### src/rtl/uart_frame_ctrl_if.sv
// Byte stream from the UART receiver into the frame controller, plus the published command/status.
interface uart_frame_ctrl_if #(
  parameter int PAYLOAD_LEN = 4
);
  logic                     rx_valid;
  logic [7:0]               rx_byte;
  logic                     rx_parity_ok;
  logic                     cmd_valid;
  logic [8*PAYLOAD_LEN-1:0] cmd_payload;
  logic                     frame_err;
  logic [7:0]               err_count;
  logic                     busy;

  modport master (
    output rx_valid, rx_byte, rx_parity_ok,
    input  cmd_valid, cmd_payload, frame_err, err_count, busy
  );

  modport slave (
    input  rx_valid, rx_byte, rx_parity_ok,
    output cmd_valid, cmd_payload, frame_err, err_count, busy
  );
endinterface

### src/rtl/uart_frame_ctrl.sv
// Sequences UART bytes into header/ID/payload/checksum frames; publishes checked payloads 1 clk after
// the checksum byte. No backpressure: every rx_valid byte is consumed in its own cycle.
module uart_frame_ctrl #(
  parameter logic [7:0] HEADER       = 8'hA5,
  parameter logic [7:0] BOT_ID       = 8'h03,
  parameter int         PAYLOAD_LEN  = 4,
  parameter int         TIMEOUT_CLKS = 1000
) (
  input logic             clk,
  input logic             rst,
  uart_frame_ctrl_if.slave bus
);

  localparam int                PW       = 8 * PAYLOAD_LEN;
  localparam int                TW       = $clog2(TIMEOUT_CLKS);
  localparam logic [TW-1:0]     TMO_LAST = TW'(TIMEOUT_CLKS - 1);
  localparam logic [3:0]        IDX_LAST = 4'(PAYLOAD_LEN - 1);

  typedef enum logic [1:0] {S_HUNT, S_ID, S_PAYLOAD, S_CHECK} state_t;

  state_t          state_q, state_d;
  logic [3:0]      idx_q, idx_d;
  logic [7:0]      csum_q, csum_d;
  logic [PW-1:0]   shadow_q, shadow_d;
  logic [TW-1:0]   tmo_q, tmo_d;
  logic [PW-1:0]   payload_q, payload_d;
  logic            cmd_valid_q, cmd_valid_d;
  logic            frame_err_q, frame_err_d;
  logic [7:0]      err_cnt_q, err_cnt_d;
  logic            busy_q, busy_d;

  always_comb begin
    state_d     = state_q;
    idx_d       = idx_q;
    csum_d      = csum_q;
    shadow_d    = shadow_q;
    tmo_d       = tmo_q;
    payload_d   = payload_q;
    cmd_valid_d = 1'b0;
    frame_err_d = 1'b0;

    if (bus.rx_valid) begin
      tmo_d = '0;
    end else if (state_q != S_HUNT) begin
      tmo_d = tmo_q + 1'b1;
    end

    case (state_q)
      S_HUNT: begin
        if (bus.rx_valid && bus.rx_parity_ok && bus.rx_byte == HEADER) begin
          state_d = S_ID;
        end
      end
      S_ID: begin
        if (bus.rx_valid) begin
          if (!bus.rx_parity_ok) begin
            frame_err_d = 1'b1;
            state_d     = S_HUNT;
          end else if (bus.rx_byte == BOT_ID || bus.rx_byte == 8'hFF) begin
            csum_d  = bus.rx_byte;
            idx_d   = '0;
            state_d = S_PAYLOAD;
          end else begin
            // Another robot's frame: drop quietly.
            state_d = S_HUNT;
          end
        end
      end
      S_PAYLOAD: begin
        if (bus.rx_valid) begin
          if (!bus.rx_parity_ok) begin
            frame_err_d = 1'b1;
            state_d     = S_HUNT;
          end else begin
            shadow_d[int'(idx_q)*8 +: 8] = bus.rx_byte;
            csum_d                       = csum_q ^ bus.rx_byte;
            idx_d                        = idx_q + 1'b1;
            if (idx_q == IDX_LAST) begin
              state_d = S_CHECK;
            end
          end
        end
      end
      S_CHECK: begin
        if (bus.rx_valid) begin
          state_d = S_HUNT;
          if (bus.rx_parity_ok && bus.rx_byte == csum_q) begin
            cmd_valid_d = 1'b1;
            payload_d   = shadow_q;
          end else begin
            frame_err_d = 1'b1;
          end
        end
      end
      default: state_d = S_HUNT;
    endcase

    // A byte landing on the limit cycle takes priority over the timeout.
    if (!bus.rx_valid && state_q != S_HUNT && tmo_q == TMO_LAST) begin
      frame_err_d = 1'b1;
      state_d     = S_HUNT;
      tmo_d       = '0;
    end

    err_cnt_d = err_cnt_q;
    if (frame_err_d && err_cnt_q != 8'hFF) begin
      err_cnt_d = err_cnt_q + 8'd1;
    end

    busy_d = (state_d != S_HUNT);
  end

  always_ff @(posedge clk) begin
    if (rst) begin
      state_q     <= S_HUNT;
      idx_q       <= '0;
      csum_q      <= '0;
      shadow_q    <= '0;
      tmo_q       <= '0;
      payload_q   <= '0;
      cmd_valid_q <= 1'b0;
      frame_err_q <= 1'b0;
      err_cnt_q   <= '0;
      busy_q      <= 1'b0;
    end else begin
      state_q     <= state_d;
      idx_q       <= idx_d;
      csum_q      <= csum_d;
      shadow_q    <= shadow_d;
      tmo_q       <= tmo_d;
      payload_q   <= payload_d;
      cmd_valid_q <= cmd_valid_d;
      frame_err_q <= frame_err_d;
      err_cnt_q   <= err_cnt_d;
      busy_q      <= busy_d;
    end
  end

  assign bus.cmd_valid   = cmd_valid_q;
  assign bus.cmd_payload = payload_q;
  assign bus.frame_err   = frame_err_q;
  assign bus.err_count   = err_cnt_q;
  assign bus.busy        = busy_q;

endmodule

### src/flat_wrapper.sv
// flat-port wrapper written by rule: the top's interface ports become plain ports
module uart_frame_ctrl_flat 
#(
  parameter logic [7:0] HEADER       = 8'hA5,
  parameter logic [7:0] BOT_ID       = 8'h03,
  parameter int         PAYLOAD_LEN  = 4,
  parameter int         TIMEOUT_CLKS = 1000
)
  (clk, rst, bus_rx_valid, bus_rx_byte, bus_rx_parity_ok, bus_cmd_valid, bus_cmd_payload, bus_frame_err, bus_err_count, bus_busy);
  uart_frame_ctrl_if #(.PAYLOAD_LEN(PAYLOAD_LEN)) bus_i ();
  input logic clk;
  input logic rst;
  input wire logic [$bits(bus_i.rx_valid)-1:0] bus_rx_valid;
  input wire logic [$bits(bus_i.rx_byte)-1:0] bus_rx_byte;
  input wire logic [$bits(bus_i.rx_parity_ok)-1:0] bus_rx_parity_ok;
  output wire logic [$bits(bus_i.cmd_valid)-1:0] bus_cmd_valid;
  output wire logic [$bits(bus_i.cmd_payload)-1:0] bus_cmd_payload;
  output wire logic [$bits(bus_i.frame_err)-1:0] bus_frame_err;
  output wire logic [$bits(bus_i.err_count)-1:0] bus_err_count;
  output wire logic [$bits(bus_i.busy)-1:0] bus_busy;
  assign bus_i.rx_valid = bus_rx_valid;
  assign bus_i.rx_byte = bus_rx_byte;
  assign bus_i.rx_parity_ok = bus_rx_parity_ok;
  assign bus_cmd_valid = bus_i.cmd_valid;
  assign bus_cmd_payload = bus_i.cmd_payload;
  assign bus_frame_err = bus_i.frame_err;
  assign bus_err_count = bus_i.err_count;
  assign bus_busy = bus_i.busy;
  uart_frame_ctrl #(.HEADER(HEADER), .BOT_ID(BOT_ID), .PAYLOAD_LEN(PAYLOAD_LEN), .TIMEOUT_CLKS(TIMEOUT_CLKS)) u_core (.clk(clk), .rst(rst), .bus(bus_i));
endmodule
### config.mk
export PLATFORM = ihp-sg13g2
export DESIGN_NAME = uart_frame_ctrl_flat
export DESIGN_NICKNAME = d
export VERILOG_FILES = /design/src/rtl/uart_frame_ctrl_if.sv /design/src/rtl/uart_frame_ctrl.sv /design/src/flat_wrapper.sv
export SDC_FILE = /design/constraint.sdc
export NUM_CORES = 1
export LEC_CHECK = 0
export BUFFER_PORTS_ARGS = -buffer_cell sg13g2_buf_2
export CAP_MARGIN = 15
export CORE_MARGIN = 20
export CORE_UTILIZATION = 50
export CTS_BUF_LIST = sg13g2_buf_2 sg13g2_buf_4 sg13g2_buf_8
export CTS_CLUSTER_DIAMETER = 100
export DETAILED_ROUTE_END_ITERATION = 16
export PLACE_DENSITY = 0.68
export SLEW_MARGIN = 10
export SYNTH_ARGS = -nofsm -noshare
export SYNTH_HDL_FRONTEND = slang
export SYNTH_SLANG_ARGS = --single-unit
### constraint.sdc
create_clock -name clk -period 2.6 [get_ports clk]
set_input_delay 0.13 -clock clk [delete_from_list [all_inputs] [get_ports clk]]
set_output_delay 0.13 -clock clk [all_outputs]
set_load 0.005 [all_outputs]
==> results.txt, run 1 <==
die area = 30300 um2
H-tree levels = 4
Slew headroom = 82.2%
final period utilization = 64.2%
endpoints failing setup = 0
Die Height = 174 um
commonest non-fill, non-tap cells in the layout = 99 x dfrbpq_1, 99 x tiehi, 84 x nand2_1, 80 x a21oi_1, 54 x buf_2
fmax = 0.599 GHz
core area = 17100 um2
port bufs = 54
Crit path top cell by count = buf_1
Startpoint Class = flop
hold-fix buffers at CTS = 0
RSZ-0062 raised after global routing = false
num rows = 34
Levels on crit path = 8
Slowest cell on crit path = nor4_2
Final WS setup = 0.931 ns
post-synthesis compound-gate area fraction = 9.74%
VDD IR max = 5.02 mV
Vias/cell = 5.30
gpl congestion = 0.520
antenna cells = 0
Detailed Route Iter0 Violations = 153
GRT Metal3 Usage = 10.3%
Cell Area, Synth = 8980 um2
worst path arrival time = 1.89 ns
GRT Total Usage = 6.65%
Final TNS setup = 0 ns
Worst Hold Path Cells = 3
peak fanout along the critical path = 8
post-synthesis simple-gate area fraction = 22.1%
CP cell instances = xnor2_1, nand4_1, nor4_2, buf_1, buf_1, buf_1, nand2b_1, a21oi_1
DP Cell Count = 661
Post-Syn Instances = 516
CTS Buffer Depth = 2
Final HPWL DP = 11.4 mm
violated checks = fanout limit
CTS buffer count = 17
power density over the cells = 288 nW/um2
area grow syn2layout = 15.6%
Routed Antenna Nets = 0
Ports = 55
outcome = finished, violations left
Initial DRT Pass Iterations = 4
CTS sink cnt = 99
GR Layer Usage Metal4 = 0.0744%
clk slew on worst S/H paths = 0.04 ns
Starting Density = 52.3%
layout cell share with drive strength beyond 1 = 10.9%
TritonCTS clock tree = done
Worst Tran Pin Value = 0.447 ns
initial antenna violation count = 0
routing usage on Metal2 = 17.0%
largest net degree at the start of global routing = 17
Cell variety after synth = 32
drt total wl = 14.7 mm
# Max-Cap Violations = 0
# DRC = 0
final hold slack = 0.0221 ns
post-synthesis mux area share = 4.25%
post-cts resize count = 0
first-pass GRT wire length = 23.7 mm
worst setup path class = flop to flop
number of well taps = 0
depth of the most critical reg-to-reg path = 8
Clock Skew = 0.00654 ns
CTS Root Cell = buf_4
dpl cell area = 9910 um2
Final Core Density = 60.5%
Worst-Skew Late Latency = 0.34 ns
gr busiest metal = Metal2
Hold Vio Cnt, Final = 0
largest family of logic cells by synthesized area = simple AND/OR/NAND/NOR gates
filler instances = 923
CP max stage delay = 0.32 ns
minimum clock period = 1.67 ns
WP buf/inv = 3
max-fanout violation count = 1
Worst Setup End Kind = flop
Tot Pwr = 2.98 mW
drt wl/cell = 21.3 um
worst slack, placed = 0.906 ns
Critical Path RT = 2.82 ns
Die Span X = 174 um
Leak Pwr = 461 nW
#FFs+latches synth = 99
vias in the first global route = 3789
post-synthesis xor/xnor area fraction = 3.23%
Yosys warnings = 1
post-route insts no fill = 691
delay-heaviest family, CP = simple AND/OR/NAND/NOR gates
sequential area share after synthesis = 54.0%
final instance area = 10400 um2
Slew Viols, Final = 0
Final nets = 692
Hold WC Path Type = primary input to flop
postcts setup bufs = 0
Syn Area/Cell = 17.4 um2
vias = 3661
total gr overflow = 0
registers in the layout, summed over array words and instances (netlist names):
signal                  count
u_core.bus.busy             1
u_core.state_q              2
u_core.tmo_q               10
u_core.csum_q               8
u_core.bus.frame_err        1
u_core.bus.err_count        8
u_core.bus.cmd_valid        1
u_core.idx_q                4
u_core.shadow_q            32
u_core.bus.cmd_payload     32
power breakdown:
| part | switching [mW] | total, mW | internal (mW) |
|---|---|---|---|
| sequential | 0.0000187 | 2.06 | 2.06 |
| combinational | 0.0519 | 0.0668 | 0.0148 |
| clock | 0.381 | 0.861 | 0.480 |
| total | 0.433 | 2.98 | 2.55 |
synthesized netlist by cell type:
master	number	area (um2)
dfrbpq_1	99	4850
nand2_1	84	610
a21oi_1	80	726
nand2b_1	37	336
nor2b_1	25	227
nor2_1	23	167
mux2_1	21	381
buf_2	16	145
buf_1	14	102
xnor2_1	14	203
inv_1	11	59.9
and3_1	10	127
nand3_1	10	90.7
buf_8	9	212
nand4_1	8	87.1
and2_1	7	63.5
or2_1	6	54.4
xor2_1	6	87.1
buf_4	5	72.6
nor3_1	5	45.4
o21ai_1	5	45.4
nand3b_1	4	50.8
a21o_1	3	38.1
a221oi_1	3	43.5
a22oi_1	2	21.7
and4_1	2	29.0
nor4_2	2	43.5
nand2_2	1	10.9
nor3_2	1	16.3
nor4_1	1	10.9
or3_1	1	12.7
tiehi	1	7.26
per-layer routing:
layer,vias up,wire [um],part of all wire [%]
Metal3,49,6360,43
Metal2,1583,8160,55
Metal1,2029,-,-
Metal5,-,0,0
Metal4,0,201,1.4
worst reg2reg max path, stage delays in order, from the launching register on:
cell,delay (ns)
dfrbpq_1,0.20
xnor2_1,0.10
nand4_1,0.22
nor4_2,0.32
buf_1,0.22
buf_1,0.16
buf_1,0.17
nand2b_1,0.10
a21oi_1,0.06
layout make-up:
class	instances	area, um2	share of cell area [%]
inverters	11	59.9	0.577
repair buffers	91	758	7.31
clock buffers	17	392	3.78
tie cells	99	719	6.92
clock inverters	13	70.8	0.682
multi-input cells	361	3530	34.0
flip-flops and latches	99	4850	46.7
kinds of logic after synthesis:
kind of cell,count (synthesis)
and+or+nand+nor,227
DFF,99
AOI/OAI and AO/OA,93
buffers and inverters,55
muxes,21
xor gates and xnor gates,20
other,1
path summary, 6_finish.rpt:
check                      start                         end  slack, ns
min reg2reg  u_core.shadow_q[30]  u_core.bus.cmd_payload[30]       0.29
max             u_core.csum_q[7]  u_core.bus.cmd_payload[27]       0.93
min                          rst           u_core.state_q[0]       0.02
max reg2reg     u_core.csum_q[7]  u_core.bus.cmd_payload[27]       0.93
Power figures use the tool's default switching activity.
==> run 2: changes to the inputs <==
--- a/config.mk
+++ b/config.mk
@@ -12,7 +12,7 @@
 export CTS_BUF_LIST = sg13g2_buf_2 sg13g2_buf_4 sg13g2_buf_8
 export CTS_CLUSTER_DIAMETER = 100
 export DETAILED_ROUTE_END_ITERATION = 16
-export PLACE_DENSITY = 0.68
+export PLACE_DENSITY = 0.71
 export SLEW_MARGIN = 10
 export SYNTH_ARGS = -nofsm -noshare
 export SYNTH_HDL_FRONTEND = slang
==> constraint.sdc (replaced) <==
create_clock -name clk -period 1.45 [get_ports clk]
set_input_delay 0.0725 -clock clk [delete_from_list [all_inputs] [get_ports clk]]
set_output_delay 0.0725 -clock clk [all_outputs]
set_load 0.005 [all_outputs]
==> results.txt, run 2 (synthesized netlist as in run 1, its figures left out) <==
CTS buffer count = 17 (unchanged)
Hold Vio Cnt, Final = 0 (unchanged)
Final HPWL DP = 11.9 mm (was 11.4 mm)
die area = 30300 um2 (unchanged)
Die Height = 174 um (unchanged)
vias = 3782 (was 3661)
internal power = 4.58 mW (was 2.55 mW)
final period utilization = 95.5% (was 64.2%)
Startpoint Class = flop (unchanged)
largest net degree at the start of global routing = 17 (unchanged)
Highest Signal Layer = Metal5 (was Metal4)
commonest non-fill, non-tap cells in the layout = 99 x dfrbpq_1, 99 x tiehi, 84 x nand2_1, 80 x a21oi_1, 61 x buf_2 (was 99 x dfrbpq_1, 99 x tiehi, 84 x nand2_1, 80 x a21oi_1, 54 x buf_2)
H-tree levels = 4 (unchanged)
Tot Pwr = 5.36 mW (was 2.98 mW)
P_sw = 781 uW (was 433 uW)
Logic pwr share = 2.4% (was 2.2%)
peak fanout along the critical path = 8 (unchanged)
Metal2 wire length = 8.45 mm (was 8.16 mm)
post-route insts no fill = 705 (was 691)
gpl congestion = 0.520 (about the same)
Starting Density = 52.3% (unchanged)
# DRC = 0 (unchanged)
Routed Antenna Nets = 0 (unchanged)
Slew headroom = 87.1% (was 82.2%)
number of well taps = 0 (unchanged)
Clock Skew = 0.00509 ns (was 0.00654 ns)
area grow syn2layout = 18.1% (was 15.6%)
Final nets = 706 (was 692)
Clock power frac = 28.8% (about the same)
endpoints failing setup = 0 (unchanged)
antenna cells = 0 (unchanged)
Worst-Skew Late Latency = 0.34 ns (about the same)
DP Cell Count = 670 (was 661)
Final Core Density = 61.8% (was 60.5%)
max-fanout violation count = 1 (unchanged)
power density over the cells = 506 nW/um2 (was 288 nW/um2)
Initial DRT Pass Iterations = 4 (unchanged)
layout cell share with drive strength beyond 1 = 12.5% (was 10.9%)
first-pass GRT wire length = 24.3 mm (was 23.7 mm)
outcome = finished, violations left (unchanged)
Worst Tran Pin Value = 0.323 ns (was 0.447 ns)
total gr overflow = 0 (unchanged)
CTS sink cnt = 99 (unchanged)
worst setup path class = flop to flop (unchanged)
Hold WC Path Type = primary input to flop (unchanged)
Reg power frac = 68.8% (was 68.9%)
# Max-Cap Violations = 0 (unchanged)
WL Metal4 = 502 um (was 201 um)
Worst Setup End Kind = flop (unchanged)
vias in the first global route = 3916 (was 3789)
CTS Buffer Depth = 2 (unchanged)
CTS Root Cell = buf_4 (unchanged)
Leak Pwr = 452 nW (was 461 nW)
GRT Total Usage = 6.90% (was 6.65%)
clk slew on worst S/H paths = 0.04 ns (about the same)
Slew Viols, Final = 0 (unchanged)
worst path arrival time = 1.60 ns (was 1.89 ns)
sw frac = 14.6% (was 14.5%)
drt wl/cell = 21.5 um (was 21.3 um)
violated checks = fanout limit (unchanged)
port bufs = 54 (unchanged)
final instance area = 10600 um2 (was 10400 um2)
num rows = 34 (unchanged)
Detailed Route Iter0 Violations = 177 (was 153)
Die Span X = 174 um (unchanged)
TritonCTS clock tree = done (unchanged)
Metal3 WL post-DR = 6.19 mm (was 6.36 mm)
Critical Path RT = 1.67 ns (was 2.82 ns)
minimum clock period = 1.38 ns (was 1.67 ns)
fmax = 0.722 GHz (was 0.599 GHz)
drt total wl = 15.1 mm (was 14.7 mm)
Ports = 55 (unchanged)
final hold slack = 0.0482 ns (was 0.0221 ns)
VDD IR max = 28.9 mV (was 5.02 mV)
initial antenna violation count = 0 (unchanged)
dpl cell area = 10100 um2 (was 9910 um2)
core area = 17100 um2 (unchanged)
Vias/cell = 5.36 (was 5.30)
run 2: stage by stage:
stage	setup TNS, ns	worst slack (ns)
after global routing	-0.0414	-0.0150
after global placement	0	0.147
final	0	0.0657
after CTS	0	0.0341
after detailed placement	0	0.00256
after floorplan	0	0.307
run 2: layout make-up:
| class | count | area (um2) |
|---|---|---|
| fill | 914 | 6550 |
| sequential | 99 | 4850 |
| multi-input combinational | 361 | 3540 |
| timing repair buffer | 105 | 973 |
| tie | 99 | 719 |
| clock buffer | 17 | 392 |
| clock inverter | 13 | 70.8 |
| inverter | 11 | 59.9 |
run 2: critical path, stage by stage, from the launching register on:
cell and delay (ns):
dfrbpq_1 0.21, xnor2_1 0.10, nand4_1 0.18, nor4_2 0.16, buf_2 0.14, buf_8 0.09
buf_8 0.07, buf_1 0.13, nand2b_1 0.11, a21oi_1 0.07
run 2: power groups by stage:
| stage | logic [mW] | clock network [mW] | registers, mW |
|---|---|---|---|
| floorplan | 0.0907 | 0 | 3.73 |
| CTS | 0.125 | 1.60 | 3.69 |
| detailed placement | 0.119 | 0 | 3.73 |
| global placement | 0.118 | 0 | 3.73 |
| global route | 0.147 | 1.69 | 3.68 |
| finish | 0.129 | 1.54 | 3.69 |
run 2: final timing paths:
| kind | from | to | depth (start not counted) | slack (ns) |
|---|---|---|---|---|
| max | u_core.csum_q[1] | u_core.bus.cmd_payload[7] | 9 | 0.07 |
| min reg2reg | u_core.shadow_q[22] | u_core.bus.cmd_payload[22] | 2 | 0.29 |
| min | bus_rx_valid | u_core.state_q[1] | 4 | 0.05 |
| max reg2reg | u_core.csum_q[1] | u_core.bus.cmd_payload[7] | 9 | 0.07 |
run 2: repair_timing:
action                                  CTS  global route
resized for setup                         0             1
pin swaps                                 1             2
hold buffers                              3             0
setup buffers                             0             2
endpoints found under the hold margin     4             0
endpoints found under the setup margin    1            15
run 2: metal layers:
metal   up-vias  global-route usage, %
Metal3       75                   10.2
Metal2     1641                   18.3
Metal5        -                      0
Metal4        2                  0.119
Metal1     2064                      -
